`config.mk`:
```
export PLATFORM = ihp-sg13g2
export DESIGN_NAME = sdu_line_buf
export DESIGN_NICKNAME = d
export VERILOG_FILES = /design/src/rtl/sdu_line_buf.sv
export SDC_FILE = /design/constraint.sdc
export NUM_CORES = 1
export LEC_CHECK = 0
export ABC_AREA = 1
export BUFFER_PORTS_ARGS = -buffer_cell sg13g2_buf_2
export CORE_MARGIN = 25
export CORE_UTILIZATION = 55
export CTS_CLUSTER_DIAMETER = 80
export DETAILED_ROUTE_END_ITERATION = 8
export PLACE_DENSITY_LB_ADDON = 0.12
export RECOVER_POWER = 50
export SETUP_SLACK_MARGIN = 0.05
export SLEW_MARGIN = 20
export SYNTH_ARGS = -nofsm -noshare
export SYNTH_HDL_FRONTEND = slang
export SYNTH_SLANG_ARGS = --single-unit
```
`constraint.sdc`:
```
create_clock -name clk -period 1.2 [get_ports clk]
set_input_delay 0 -clock clk [delete_from_list [all_inputs] [get_ports clk]]
set_output_delay 0 -clock clk [all_outputs]
set_load 0.01 [all_outputs]
```
`src/rtl/sdu_line_buf.sv`:
```
// Line-assembly stage of the serial debug unit. It edits received bytes into a command line,
// echoes keystrokes back to the transmitter, and presents finished lines for random-access reads.
module sdu_line_buf #(
  parameter int unsigned DEPTH = 32,
  parameter int unsigned ECHO  = 1,
  localparam int unsigned AW   = $clog2(DEPTH)
) (
  input  logic          clk,
  input  logic          rstn,
  input  logic [7:0]    d_rx,
  input  logic          vld_rx,
  output logic          rdy_rx,
  output logic [7:0]    d_echo,
  output logic          vld_echo,
  input  logic          rdy_echo,
  output logic          line_vld,
  output logic [AW:0]   line_len,
  input  logic [AW-1:0] rd_idx,
  output logic [7:0]    rd_char,
  input  logic          line_ack
);

  localparam logic [AW:0] DEPTH_L = (AW+1)'(DEPTH);
  localparam logic [AW:0] ONE_L   = (AW+1)'(1);
  localparam bit          ECHO_EN = (ECHO != 0);

  typedef enum logic [1:0] {S_COLLECT, S_ECHO, S_LINE_RDY} state_t;

  state_t      state_q, state_d;
  logic [AW:0] len_q, len_d;
  logic [23:0] seq_q, seq_d;     // pending echo bytes, next byte in [7:0]
  logic [1:0]  cnt_q, cnt_d;     // echo bytes still to hand over
  logic        to_line_q, to_line_d;
  logic        wr_en;
  logic [7:0]  wr_data;
  logic [7:0]  mem [DEPTH];

  logic is_print, is_lower, is_bs, is_term;

  // Byte classification of the received character
  always_comb begin
    is_print = (d_rx >= 8'h20) && (d_rx <= 8'h7E);
    is_lower = (d_rx >= 8'h61) && (d_rx <= 8'h7A);
    is_bs    = (d_rx == 8'h08) || (d_rx == 8'h7F);
    is_term  = (d_rx == 8'h0D) || (d_rx == 8'h0A);
  end

  // Next-state logic: editing, echo sequencing and line hand-off
  always_comb begin
    state_d   = state_q;
    len_d     = len_q;
    seq_d     = seq_q;
    cnt_d     = cnt_q;
    to_line_d = to_line_q;
    wr_en     = 1'b0;
    wr_data   = is_lower ? (d_rx - 8'h20) : d_rx;

    case (state_q)
      S_COLLECT: begin
        if (vld_rx) begin
          to_line_d = 1'b0;
          if (is_print) begin
            if (len_q < DEPTH_L) begin
              wr_en = 1'b1;
              len_d = len_q + ONE_L;
              seq_d = {16'h0000, d_rx};
            end else begin
              seq_d = 24'h000007;
            end
            cnt_d = 2'd1;
            if (ECHO_EN) state_d = S_ECHO;
          end else if (is_bs) begin
            if (len_q != '0) begin
              len_d = len_q - ONE_L;
              seq_d = 24'h082008;
              cnt_d = 2'd3;
              if (ECHO_EN) state_d = S_ECHO;
            end
          end else if (is_term) begin
            to_line_d = (len_q != '0);
            seq_d     = 24'h000A0D;
            cnt_d     = 2'd2;
            if (ECHO_EN)           state_d = S_ECHO;
            else if (len_q != '0) state_d = S_LINE_RDY;
          end
        end
      end
      S_ECHO: begin
        if (rdy_echo) begin
          seq_d = {8'h00, seq_q[23:8]};
          cnt_d = cnt_q - 2'd1;
          if (cnt_q == 2'd1) state_d = to_line_q ? S_LINE_RDY : S_COLLECT;
        end
      end
      S_LINE_RDY: begin
        if (line_ack) begin
          len_d   = '0;
          state_d = S_COLLECT;
        end
      end
      default: state_d = S_COLLECT;
    endcase
  end

  // State and registered outputs
  always_ff @(posedge clk or negedge rstn) begin
    if (!rstn) begin
      state_q   <= S_COLLECT;
      len_q     <= '0;
      seq_q     <= '0;
      cnt_q     <= '0;
      to_line_q <= 1'b0;
      rdy_rx    <= 1'b1;
      vld_echo  <= 1'b0;
      d_echo    <= 8'h00;
      line_vld  <= 1'b0;
      line_len  <= '0;
    end else begin
      state_q   <= state_d;
      len_q     <= len_d;
      seq_q     <= seq_d;
      cnt_q     <= cnt_d;
      to_line_q <= to_line_d;
      rdy_rx    <= (state_d == S_COLLECT);
      vld_echo  <= (state_d == S_ECHO);
      d_echo    <= (state_d == S_ECHO) ? seq_d[7:0] : 8'h00;
      line_vld  <= (state_d == S_LINE_RDY);
      line_len  <= (state_d == S_LINE_RDY) ? len_d : '0;
    end
  end

  // Character storage; contents are only visible below line_len, so no reset
  always_ff @(posedge clk) begin
    if (wr_en) mem[len_q[AW-1:0]] <= wr_data;
  end

  assign rd_char = ({1'b0, rd_idx} < line_len) ? mem[rd_idx] : 8'h00;

endmodule

```
---- Yosys cells after proc, flatten, opt, wreduce, memory -nomap -nowiden ----
Memory sizes are Yosys's and may differ from the RTL's.
Index checks and enable logic that the tools add are counted.
cells by class
  multipliers ............................. 0
  bitwise logic cells ..................... 0
  divide/modulo/power cells ............... 0
  equality and inequality tests ........... 13
  muxes and demuxes ....................... 45
  shifts and indexed selects .............. 0
  reduce and logical (&&, ||, !) cells .... 10
  add/sub/neg operators ................... 4
  order comparisons ....................... 6
operators by type and width
  cell                                                               number
  two-way mux 24 bit                                                 6
  one-hot mux 24 bit (2 select lines)                                1
  two-way mux 6 bit                                                  7
  two-way mux 8 bit                                                  4
  two-way mux 2 bit                                                  15
  == test 8 x 4 -> 1 bit, second input constant                      3
  less-or-equal comparator 8 x 7 -> 1 bit, second input constant     2
  one-hot mux 6 bit (2 select lines)                                 1
  two-way mux 1 bit                                                  9
  == test 8 x 7 -> 1 bit, second input constant                      1
  greater-or-equal comparator 8 x 6 -> 1 bit, second input constant  1
  greater-or-equal comparator 8 x 7 -> 1 bit, second input constant  1
  inequality test 4 bit, second input constant                       2
  subtractor 8 x 6 -> 8 bit, second input constant                   1
  adder 6 x 1 -> 6 bit, second input constant                        1
  == test 2 x 1 -> 1 bit, second input constant                      3
  less-than comparator 5 x 6 -> 1 bit                                1
  less-than comparator 6 bit, second input constant                  1
  one-hot mux 2 bit (3 select lines)                                 1
  nonzero test 6 bit                                                 1
  subtractor 6 x 1 -> 6 bit, second input constant                   1
  AND reduction 5 bit                                                1
  == test 2 bit, second input constant                               2
  zero test 2 bit                                                    2
  other kinds (7)                                                    10
word-level totals
  latch bits .............................. 0
  input port bits ......................... 18
  memories kept ........................... 1
  output and inout bits ................... 25
  RAM bits ................................ 256
  logic and storage cells ................. 90
  bits in read-only memories .............. 0
  register bits ........................... 52
memories
  name  words  bits a word  read ports  clocked after memory_dff  wr ports  RTL line  RTL
  mem   32     8            1           0                         1         36        logic [7:0] mem [DEPTH];

---- Longest topological paths before layout ----
Gate-level depths: netlist of run 1.
  depth after elaboration ................. 9
  mapped depth ............................ 13
  depth with buffers taken out ............ 11

---- Least setup slack after synthesis of run 1 ----
Ideal clock, no wire load.
  kind .................................... reg2reg
  start point ............................. register line_vld (netlist name)
  end point ............................... memory mem[30][1]
  setup time .............................. 128 ps
  clock period less this slack ............ 1,294 ps
  slack ................................... -94 ps
  data required time ...................... 1,072 ps
  buffers on the path ..................... 2
  cell stages (with the launch flop) ...... 10
  data arrival time ....................... 1,166 ps
  cells stage by stage .................... dfrbpq_1 nor2_1 nand2_2 nor2_2 nand2_2 nor3_2 buf_8 nand2_2 buf_4 o21ai_1
RTL lines
  element           RTL line
  end: declaration  36

---- Final worst setup path of run 1 ----
  start point ............................. register line_len[0]
  end point ............................... output rd_char[3]
on the way
  longest elaborated chain between the ends .. 2
RTL lines
  element                              RTL line  RTL
  start: declaration                   17        output logic [AW:0] line_len,
  start signal: assignment             128       line_len <= (state_d == S_LINE_RDY) ? len_d : '0;
  less-than comparator 5 x 6 -> 1 bit  137       assign rd_char = ({1'b0, rd_idx} < line_len) ? mem[rd_idx] : 8'h00;
  two-way mux 8 bit                    137
  end: declaration                     19        output logic [7:0] rd_char,
No other way between the ends.

==> results of run 1 <==
## registers in the layout, indices dropped and copies added, names as in the netlist
signal,cells
line_len,6
cnt_q,2
to_line_q,1
seq_q,13
len_q,6
d_echo,8
rdy_rx,1
mem,256
state_q,1
line_vld,1
## synthesized netlist by cell type, types with 4 or more instances
library cell  count  share of area, %
xnor2_1           4              0.22
nor2b_1           9              0.31
nand2_2          32               1.3
nor3_1           23              0.80
a22oi_1          11              0.46
nand2_1         311               8.7
inv_2             4              0.11
buf_1            81               2.3
nand3_1          89               3.1
buf_2            30               1.0
nor3_2            5              0.31
and2_1           15              0.52
nor2_1           95               2.6
nand2b_1         30               1.0
nor2_2            5              0.21
o21ai_1         353                12
inv_1           126               2.6
dfrbpq_1        295                56
a21oi_1         145               5.1
buf_4            12              0.67
## cell families after synthesis
logic type                count (synthesis)  share of synthesized area [%]
xor gates and xnor gates                  4                          0.223
DFF                                     295                           55.5
buffers and inverters                   255                           6.85
other                                     1                         0.0279
and+or+nand+nor                         622                           19.3
AOI/OAI and AO/OA                       513                           18.0
## metal layers
metal	vias up	global-route usage [%]	routed length [um]	share of wire (%)
Metal2	6035	25.6	30600	52
Metal3	404	16.6	25500	43
Metal1	6767	-	-	-
Metal5	-	0	69	0.12
Metal4	12	0.279	2720	4.6
## where the power goes
group	switching, mW	internal [mW]
Sequential	0.402	14.7
Clock	2.95	5.50
Combinational	2.00	1.35
## tightest hold or removal path, cell delays in order
cell and delay [ns]:
buf_2 0.06, buf_1 0.10, a21oi_2 0.09, nand2_2 0.03
## cell usage in the layout (no fill, tap or decap), types with 15 or more instances in the layout
cell | netlist | layout
nand2_1 | 311 | 228
and2_1 | 15 | 15
nor3_1 | 23 | 21
dfrbpq_1 | 295 | 288
buf_8 | 1 | 103
buf_2 | 30 | 90
nor2_2 | 5 | 23
inv_1 | 126 | 118
tiehi | 1 | 256
buf_4 | 12 | 31
nor2_1 | 95 | 77
buf_1 | 81 | 192
a21oi_2 | 1 | 21
a21oi_1 | 145 | 125
o21ai_1 | 353 | 353
buf_16 | 0 | 46
nand2_2 | 32 | 115
nand3_1 | 89 | 89
nand2b_1 | 30 | 29
## worst max-delay path by stage
| stage | slack, ns | to |
|---|---|---|
| after floorplan | -0.06 | mem[30][6] |
| after global placement | -0.06 | rd_char[2] |
| after detailed placement | -0.20 | rd_char[0] |
| after CTS | -0.19 | rd_char[2] |
| after global routing | -0.27 | rd_char[2] |
| final | -0.15 | rd_char[3] |
## stage by stage
stage / hold WS (ns) / total power, mW / setup TNS, ns
CTS: 0.0166 / 26.6 / -1.63
detailed placement: 0.230 / 18.0 / -1.59
finish: 0.0318 / 26.9 / -1.83
floorplan: 0.0970 / 16.9 / -2.21
global placement: 0.226 / 18.0 / -0.253
global route: 0.0169 / 27.7 / -16.90
## what timing repair did
action	4_1_cts	5_1_grt
gates resized for setup	96	148
pin swaps	28	33
hold buffers	5	0
endpoints found under the hold margin	9	0
endpoints found under the setup margin	165	278
setup buffers	28	41
## layout make-up
type / count / area [um^2] / area share (%)
timing repair buffer: 417 / 5190 / 15.0
inverter: 131 / 753 / 2.17
multi-input combinational: 1139 / 10300 / 29.7
tie: 256 / 1860 / 5.37
clock inverter: 2 / 12.7 / 0.0367
sequential: 295 / 14500 / 41.8
clock buffer: 50 / 2070 / 5.98
==> metrics, run 1 <==
worst hold start=d_rx[4]; Die Span Y=between 200 and 300 um; cells along the critical path=inv_2 -> o21ai_1 -> o21ai_1 -> o21ai_1 -> nand2_1 -> nand3_1 -> buf_8 -> nand2_1 -> nor2b_1 -> buf_2; IO Port Bufs=42; Crit path top cell by count=o21ai_1; Worst Setup SP=line_len[0]; antenna violations before repair=0; All-Layer GR Usage=about a tenth; CTS H-tree lvls=3; slew at the pin closest to its max-slew limit=0.310 ns; Slew Viols, Final=0; worst endpoint required time=1.20 ns; pre-CTS setup slack=-0.197 ns; Fillers=a little over 2k; # Taps=0; CP bufs+invs=3; first-pass GRT wire length=89,000 um; via count=around 13k; Hold Crit Depth=4; post-route minimum period=1.35 ns; final setup margin=-0.151 ns; yosys warns=1; grt ovf=0; WHS Endpoint=seq_q[4]; GP Congestion=roughly 0.51; synthesized instance count=1,690; Sink Count=295; Diodes inserted=0; CTS tree=built; power per cell area=~780 nW/um^2; max-fanout violation count=0; worst r2r path cells=13; total CTS buffers=47; initial core utilization=a little under three fifths; Pre-antenna DRT Iters=4; Worst path depth=10; Die Wd=268 um; Mean Syn Cell Area=between 15 and 20 um^2; Final ANT Viol Nets=0; r2r startpoint=line_vld; synth unique cells=29; slew margin rel.=roughly 88%; status=complete, but fails checks; number of remaining DRC errors=0; clock buffer depth=3; estimated wirelength of the detail-placed design=roughly 43,000 um; core outline area=approximately 47,000 um^2; Die ar.=71,600 um^2; Max Cap Viol=0; post-route cell area=between 30,000 and 40,000 um^2; WL final=slightly below 60,000 um; share of cells above drive strength 1=around a fifth; Crit Path Class=flip-flop to primary output; vias in the first global route=between 10k and 15k; Max Fclk=about 740 MHz; endpoint class of the critical path=primary output; Worst-path clk slew=around 0.030 ns; Placed Area=about 30,000 um^2; Max Fanout on Critical Path=5; worst r2r dst=d_echo[5]; vias per std cell=roughly 5.8; Tightest Hold Check Type=primary input to flip-flop; Rows=57; drt wl/cell=about 26 um; Clk Tree Root Cell=buf_8; cell family with most CP delay=compound AO/OA/AOI/OAI gates; Nets=2,305; largest net degree at the start of global routing=9; #FFs+latches synth=about 300; CP max stage delay=between 0.15 and 0.2 ns; RSZ-0062 raised after global routing=yes; worst skew pair latency=between 0.3 and 0.4 ns; Final period util=113%; IO Pins=43; Worst VDD drop=0.0161 V; final core occ=between 70% and 80%; Critical Path Source Type=flip-flop; Worst path slowest cell=dfrbpq_2; data arrival time of the critical path=~1.4 ns; flop2flop setup slack=-0.05 ns; top_reg_cell synth=dfrbpq_1; Initial DRC Count=810; Hold Vio Cnt, Final=0; Post-Place Cells=between 2k and 2.5k; sequential area share after synthesis=a little under three fifths; Static Leakage=roughly 1000 nW; clk_skew=roughly 0.0063 ns; violated checks=setup timing; area added between synthesis and finish=33.0%; non-filler cells, final=~2.3k; setup violators final=53; Mapped Area=between 20,000 and 30,000 um^2
No activity file was read; power rests on OpenSTA's default activity.
==> run 2: changes to the inputs <==
- HOLD_SLACK_MARGIN: unset -> 0.05
- PLACE_DENSITY: unset -> 0.78
- PLACE_DENSITY_LB_ADDON: 0.12 -> unset
==> metrics, run 2 (synthesis gave the netlist of run 1 again) <==
slew margin rel.=87.8% (+0.17 points); Worst VDD drop=0.0122 V (-24%); Fillers=1,921 (-6.7%); first-pass GRT wire length=90,800 um (+2.0%); share of cells above drive strength 1=20.9% (+0.83 points); vias per std cell=6.08 (+5.3%); drt wl/cell=26.8 um (+4.1%); endpoint class of the critical path=primary output; Max Fanout on Critical Path=2 (-3); Worst-path clk slew=0.03 ns (about the same); Final ANT Viol Nets=0 (unchanged); commonest non-fill, non-tap cell in the layout=o21ai_1; data arrival time of the critical path=1.32 ns (-0.03 ns); Die Span Y=268 um (unchanged); Routed Metal4 length=4550 um (+67%); Diodes inserted=0 (unchanged); final core occ=73.9% (-0.14 points); RSZ-0062 raised after global routing=yes; worst skew pair latency=0.31 ns (about the same); vias in the first global route=13.0k (-0.44%); Critical Path Source Type=flip-flop; Nets=2,277 (-1.2%); IO Port Bufs=42 (unchanged); Pre-antenna DRT Iters=5 (+1); largest net degree at the start of global routing=9 (unchanged); estimated wirelength of the detail-placed design=43,000 um (-0.85%); antenna violations before repair=0 (unchanged); Sink Count=295 (unchanged); Clk Tree Root Cell=buf_8; All-Layer GR Usage=10.6% (+0.19 points); max reg flops=256 (unchanged); worst endpoint required time=1.20 ns (about the same); # Taps=0 (unchanged); core outline area=46,700 um^2 (unchanged); Metal2 wire length=31,300 um (+2.5%); Die Wd=268 um (unchanged); Die ar.=71,600 um^2 (unchanged); CTS tree=built; Hold Slack=0.0982 ns (+0.0664 ns); status=complete, but fails checks; via count=13.7k (+3.9%); Crit Path Class=flip-flop to primary output; Hold Vio Cnt, Final=0 (unchanged); area occupied by multi-input gates=10,300 um^2 (+0.51%); Final period util=110% (-2.3 points); IO Pins=43 (unchanged); Power Total=26.8 mW (-0.31%); Initial DRC Count=1,140 (+41%); Max Fclk=756 MHz (+2.1%); slew at the pin closest to its max-slew limit=0.306 ns (-0.00430 ns); Slew Viols, Final=0 (unchanged); total CTS buffers=46 (-2.1%); setup violators final=211 (+300%); Max Cap Viol=0 (unchanged); clk_skew=0.00837 ns (+0.00212 ns); Tightest Hold Check Type=primary input to flip-flop; CTS H-tree lvls=3 (unchanged); most frequent cells in the layout=o21ai_1 (353), dfrbpq_1 (280), tiehi (256); violated checks=setup timing; grt ovf=0 (unchanged); Metal3 wire len=24,600 um (-3.7%); final setup margin=-0.123 ns (+0.0278 ns); power per cell area=777 nW/um^2 (-0.12%); clock buffer depth=3 (unchanged); GP Congestion=0.497 (-2.9%); register area=14,500 um^2 (+0.10%); Static Leakage=1050 nW (+4.1%); Rows=57 (unchanged); post-route minimum period=1.32 ns (-0.0278 ns); area added between synthesis and finish=32.8%; max-fanout violation count=0 (unchanged); initial core utilization=55.7% (unchanged); number of remaining DRC errors=0 (unchanged); WL final=60,600 um (+2.8%)
run 2: cell count changes in the layout (fill, tap and decap cells not counted), sizes merged:
cell | before | now
inv | 133 | 132
buf | 462 | 431
dlygate4sd3 | 5 | 8
run 2: worst paths after layout:
kind,startpoint,to,slack (ns),cells after the start
worst min register to register,mem[25][7],mem[25][7],0.27,2
worst max-delay path,mem[1][1],rd_char[1],-0.12,9
max in group asynchronous,rstn,line_len[4],0.28,4
worst min-delay path,d_rx[2],mem[7][2],0.1,4
worst max register to register,line_vld,mem[1][1],-0.10,10
min in group asynchronous,rstn,state_q[0],0.37,2
run 2: area by class of cell:
class	instances	share of cell area, %
flip-flops and latches	295	41.9
clock buffers	49	5.86
multi-input cells	1139	29.9
tie cells	256	5.38
clock inverters	1	0.0158
repair buffers	390	14.8
inverters	131	2.17
run 2: stage by stage:
step	instances	worst slack, ns	area, um^2	TNS, ns
after detailed placement	2145	-0.0437	30200	-1.38
after floorplan	1945	-0.0642	28100	-2.21
after global routing	2261	-0.257	34600	-32.76
final	2261	-0.123	34600	-9.21
after global placement	2145	0.000663	30200	0
after CTS	2239	-0.157	33700	-2.46
run 2: report_power, final:
part           internal [mW]  switching (mW)
Combinational           1.40            2.07
Clock                   5.38            2.88
Sequential              14.7           0.400
Total                   21.5            5.35
run 2: worst max-delay path, cell delays in order (launching register included):
cell	delay [ns]
dfrbpq_2	0.19
inv_2	0.03
o21ai_1	0.13
a21oi_1	0.09
o21ai_1	0.05
nand3_1	0.18
a21oi_2	0.14
nor2_2	0.06
nor2_2	0.05
buf_2	0.09
run 2: layer usage:
layer   vias up  track usage, %  part of all wire, %
Metal2     6291            27.5                   52
Metal5        -               0                 0.12
Metal3      700            15.7                   41
Metal1     6728               -                    -
Metal4       17           0.434                  7.5
run 2: timing repair:
item,4_1_cts,5_1_grt
resized for setup,167,129
endpoints found under the setup margin,254,287
setup buffers,37,27
hold buffers,8,0
cloned,0,0
pin swaps,32,48
endpoints found under the hold margin,13,0
